## src/rtl/btb_lookup_table.sv

```systemverilog
// btb_lookup_table: fully-associative branch target buffer with a combinational
// first-taken-slot lookup for a 16-byte fetch group and a registered training port.
module btb_lookup_table #(
   parameter int ENTRIES = 16,
   parameter int IDX_W   = 4
) (
   input  logic        clk_i,
   input  logic        rst_i,
   input  logic [31:0] lk_pc_i,
   input  logic        upd_en_i,
   input  logic [31:0] upd_pc_i,
   input  logic [31:0] upd_target_i,
   input  logic [2:0]  upd_type_i,
   input  logic        upd_kill_i,
   input  logic        inv_all_i,
   output logic        next_able_o,
   output logic [1:0]  hit_ban_o,
   output logic [31:0] next_pc_o,
   output logic [2:0]  next_type_o
);
   logic [ENTRIES-1:0] valid_q, valid_d;
   logic [27:0]        tag_q    [ENTRIES];
   logic [1:0]         slot_q   [ENTRIES];
   logic [31:0]        target_q [ENTRIES];
   logic [2:0]         type_q   [ENTRIES];
   logic [IDX_W-1:0]   rr_ptr_q, rr_ptr_d;
   logic [IDX_W-1:0]   match_idx, free_idx, wr_idx;
   logic               match, free, wr_en;
   logic               unused_pc_bits;

   assign unused_pc_bits = ^{lk_pc_i[1:0], upd_pc_i[1:0]};

   // Scanning downward with <= lets the lowest index win a slot tie.
   always_comb begin
      next_able_o = 1'b0;
      hit_ban_o   = 2'd0;
      next_pc_o   = 32'd0;
      next_type_o = 3'd0;
      for (int i = ENTRIES - 1; i >= 0; i--)
         if (valid_q[i] && tag_q[i] == lk_pc_i[31:4] && slot_q[i] >= lk_pc_i[3:2] &&
             (!next_able_o || slot_q[i] <= hit_ban_o)) begin
            next_able_o = 1'b1;
            hit_ban_o   = slot_q[i];
            next_pc_o   = target_q[i];
            next_type_o = type_q[i];
         end
   end

   always_comb begin
      match     = 1'b0;
      match_idx = '0;
      free      = 1'b0;
      free_idx  = '0;
      for (int i = ENTRIES - 1; i >= 0; i--) begin
         if (valid_q[i] && tag_q[i] == upd_pc_i[31:4] && slot_q[i] == upd_pc_i[3:2]) begin
            match     = 1'b1;
            match_idx = IDX_W'(i);
         end
         if (!valid_q[i]) begin
            free     = 1'b1;
            free_idx = IDX_W'(i);
         end
      end
   end

   always_comb begin
      valid_d  = valid_q;
      rr_ptr_d = rr_ptr_q;
      wr_en    = 1'b0;
      wr_idx   = match ? match_idx : free ? free_idx : rr_ptr_q;
      if (inv_all_i)
         valid_d = '0;
      else if (upd_en_i && upd_kill_i) begin
         if (match) valid_d[match_idx] = 1'b0;
      end else if (upd_en_i) begin
         wr_en           = 1'b1;
         valid_d[wr_idx] = 1'b1;
         rr_ptr_d        = (match || free) ? rr_ptr_q : rr_ptr_q + IDX_W'(1);
      end
   end

   always_ff @(posedge clk_i or posedge rst_i)
      if (rst_i) begin
         valid_q  <= '0;
         rr_ptr_q <= '0;
      end else begin
         valid_q  <= valid_d;
         rr_ptr_q <= rr_ptr_d;
      end

   // Payload needs no reset; an entry is meaningless until its valid bit is set.
   always_ff @(posedge clk_i)
      if (wr_en && !rst_i) begin
         tag_q[wr_idx]    <= upd_pc_i[31:4];
         slot_q[wr_idx]   <= upd_pc_i[3:2];
         target_q[wr_idx] <= upd_target_i;
         type_q[wr_idx]   <= upd_type_i;
      end
endmodule

```

## config.mk

```make
export PLATFORM = ihp-sg13g2
export DESIGN_NAME = btb_lookup_table
export DESIGN_NICKNAME = d
export VERILOG_FILES = /design/src/rtl/btb_lookup_table.sv
export SDC_FILE = /design/constraint.sdc
export NUM_CORES = 2
export LEC_CHECK = 0
export BUFFER_PORTS_ARGS = -buffer_cell sg13g2_buf_4
export CAP_MARGIN = 15
export CORE_ASPECT_RATIO = 0.8
export CORE_MARGIN = 35
export CORE_UTILIZATION = 55
export CTS_BUF_LIST = sg13g2_buf_4 sg13g2_buf_8
export CTS_CLUSTER_SIZE = 7
export DETAILED_ROUTE_END_ITERATION = 10
export GPL_ROUTABILITY_DRIVEN = 0
export PLACE_DENSITY = 0.74
export SYNTH_ARGS = -nofsm -noshare
export SYNTH_HDL_FRONTEND = slang
export SYNTH_SLANG_ARGS = --single-unit
```

## constraint.sdc

```tcl
create_clock -name clk_i -period 4.5 [get_ports clk_i]
set_clock_uncertainty 0.05 [all_clocks]
set_input_delay 0.45 -clock clk_i [delete_from_list [all_inputs] [get_ports clk_i]]
set_output_delay 0.45 -clock clk_i [all_outputs]
set_load 0.02 [all_outputs]
```

==> impl_metrics.ini <==
[clock_network]
cts_tree = done
path_clk_slew_ns = 0.03
cts_buffers = 201
h-tree-depth = 5
clk_latency_ns = 0.49
clock-root-buffer = buf_8
clk_path_buf_depth = 4
clkSinkCount = 1060

[routing]
route.detailed.drc = 0
dr.pass1.iters = 5
wl_um = 257000
dr_wl_metal3_um = 131000
drtIter0Drc = 2386
post_drt_wl_per_cell_um = 37.0
route.metal4.wl_um = 9810
via_per_inst = 6.13
vias = 42580
wl_metal2_um = 114000
ant_nets = 0

[sta]
tightest_slew_ns = 0.465
drv_slew = 0
rsz0062_at_grt = true
period_share_pct = 112
max_freq_ghz = 0.199
layout_setup_ws_ns = -0.532
drv_fanout = 1
slew_headroom_pct = 81.5
final_hold_viol_count = 0
hold_ws_ns = 0.112
final.min_clock_period_ns = 5.03
setup_viol = 37

[grt]
grt_pass1_vias = 44576
grt_pass1_wl_um = 367000
grt_antenna_before_repair = 1
grt_usage_pct = 12.2
overflow = 0
grt_max_degree = 17

[worst_setup_path]
worst_ep_required_time_ns = 4.00
r2r_slack_ns = 0.81
cp_max_fo = 8
regToRegStartpoint = slot_q[14][1]
cp-start-kind = flop
critPathMaxStageDelay_ns = 0.29
worst_path_dominant_cell_family = simple AND/OR/NAND/NOR gates
cpMaxStageDelayCell = nand4_1
reg2reg_to = tag_q[2][17]
r2r_cells = 23
endpoint_kind = output port
cp.buffers_inverters = 9
arrival_ns = 4.53
path_class = flop to output port

[floorplanning]
core_area_um2 = 192000
n_tap_cell = 0
dieArea_um2 = 262000
die_y_um = 465
num_io_pins = 142
rows = 103
chipWidth_um = 564
start_util_pct = 55.9

[yosys]
synth_cell_type_count = 40
netlist.area_leader.share_pct = 48.4
ys_seq_elements = 1060
syn_avg_cell_area_um2 = 20.6
ys_seq_area_share_pct = 48.4
synthTopCellsByArea = dfrbpq_1 (48%), mux2_1 (23%), xnor2_1 (7.3%)
post-synth-top-count-cell = mux2_1
mappedNetlistArea_um2 = 107000
ys_top_cells_by_count = mux2_1 (1368), dfrbpq_1 (1060), xnor2_1 (541), buf_1 (425), xor2_1 (345)
netlist.top_cell.by_area = dfrbpq_1
ys_warn_count = 1
synthFlopType = dfrbpq_1
syn_inst = 5221

[hold_path]
hold_end = target_q[0][29]
min_path_type = input pin to flop
hold_depth = 2
worstHoldStart = upd_target_i[29]

[placed_design]
port_buffers = 137
dpl.hpwl_um = 200000
pre_cts_ws_ns = -0.761
placedInstanceArea_um2 = 121000

[layout]
finalCoreUtilization_pct = 65.8
insertedDiodeCount = 0
design_area_um2 = 126000
drive_gt1_share_pct = 10.9
area_delta_synth_final_pct = 17.7
layout.nets = 7040

[power_and_ir_drop]
finalPower_w = 0.0206
p_leak_nw = 4930
vdd_ir_drop_max_uv = 3480
power_density_nw_per_um2 = 163

[outcome]
violations = max-fanout violations, negative setup slack
status = complete, but fails checks

[job]
max_cap_viol_count = 0
-- sequential cells by signal (all words and copies together) (netlist names) --
| signal | flops |
|---|---|
| tag_q | 448 |
| target_q | 512 |
| type_q | 48 |
| valid_q | 16 |
| slot_q | 32 |
| rr_ptr_q | 4 |
-- placed cells by master, fill, tap and decap left out, types with 46 or more instances in the layout --
master	instances
nand2b_1	95
dfrbpq_1	1048
xor2_1	345
buf_8	302
buf_4	203
mux2_1	1365
a21oi_1	136
buf_1	560
nand4_1	191
o21ai_1	114
nor4_1	122
buf_2	192
a21o_1	46
nand2_1	156
nor2b_1	69
nor2_1	87
xnor2_1	541
a22oi_1	47
tiehi	1040
inv_1	72
-- what timing repair did --
action / in CTS / in global routing
setup endpoints to repair: 37 / 37
resized for setup: 26 / 19
pin swaps: 27 / 29
gates cloned: 0 / 0
setup buffers: 25 / 16
hold buffers: 0 / 0
-- cell families after synthesis --
kind of cell    count (synthesis)  synth area share (%)
mux                          1368                  23.1
flops                        1060                  48.4
xor+xnor                      886                  12.0
simple gates                  875                  7.83
buf+inv                       666                  5.27
compound gates                365                  3.41
other cells                     1               0.00676
-- through the flow --
| step | TNS, ns | std cells |
|---|---|---|
| 3_3_place_gp | -23.00 | 6693 |
| 6_report | -17.58 | 6943 |
| 4_1_cts | -19.23 | 6928 |
| 3_5_place_dp | -24.19 | 6696 |
| 5_1_grt | -29.35 | 6943 |
| 2_1_floorplan | 0 | 6260 |
-- report_power, final --
group          internal, W  switching (W)
logic             0.000521       0.000718
registers           0.0132       0.000194
clock network      0.00342        0.00260
total               0.0171        0.00351
-- routing by layer --
metal   vias to the layer above  share of wire [%]  track usage (%)
Metal1                    21237                  -                -
Metal2                    20003                 44             25.3
Metal3                     1269                 51             23.2
Metal4                       71                3.8            0.477
Metal5                        -               0.49            0.163
-- cell type report --
| cell class | instances | area (um2) |
|---|---|---|
| fill | 8985 | 65700 |
| sequential | 1060 | 51900 |
| multi-input combinational | 3494 | 49800 |
| timing repair buffer | 1066 | 11800 |
| tie | 1040 | 7550 |
| clock buffer | 209 | 4930 |
| inverter | 73 | 399 |
| clock inverter | 1 | 10.9 |
-- worst reg2reg max path, stage delays in order (launching register included) --
cell and delay, ns:
dfrbpq_1 0.23, buf_1 0.23, xnor2_1 0.15, nand4_1 0.13
nor4_1 0.14, nand4_1 0.42, inv_1 0.11, o21ai_1 0.08
a21oi_1 0.10, o21ai_1 0.08, a21oi_1 0.19, o21ai_1 0.10
a21oi_1 0.09, o21ai_1 0.11, nand2_1 0.10, nand2b_1 0.07
nor2_1 0.06, buf_1 0.20, and2_1 0.19, buf_8 0.14
buf_8 0.11, buf_1 0.18, buf_2 0.15, mux2_1 0.17
-- worst max path at each step --
stage	cells past startpoint	slack (ns)	startpoint	to
after global routing	28	-0.84	tag_q[14][0]	next_pc_o[28]
final	29	-0.53	tag_q[14][0]	next_pc_o[30]
after floorplan	26	0.49	lk_pc_i[29]	next_pc_o[10]
after detailed placement	29	-0.76	lk_pc_i[17]	next_pc_o[17]
after global placement	28	-0.70	lk_pc_i[17]	next_pc_o[26]
after CTS	29	-0.56	tag_q[14][4]	next_pc_o[1]
(Power assumes the default switching activity.)
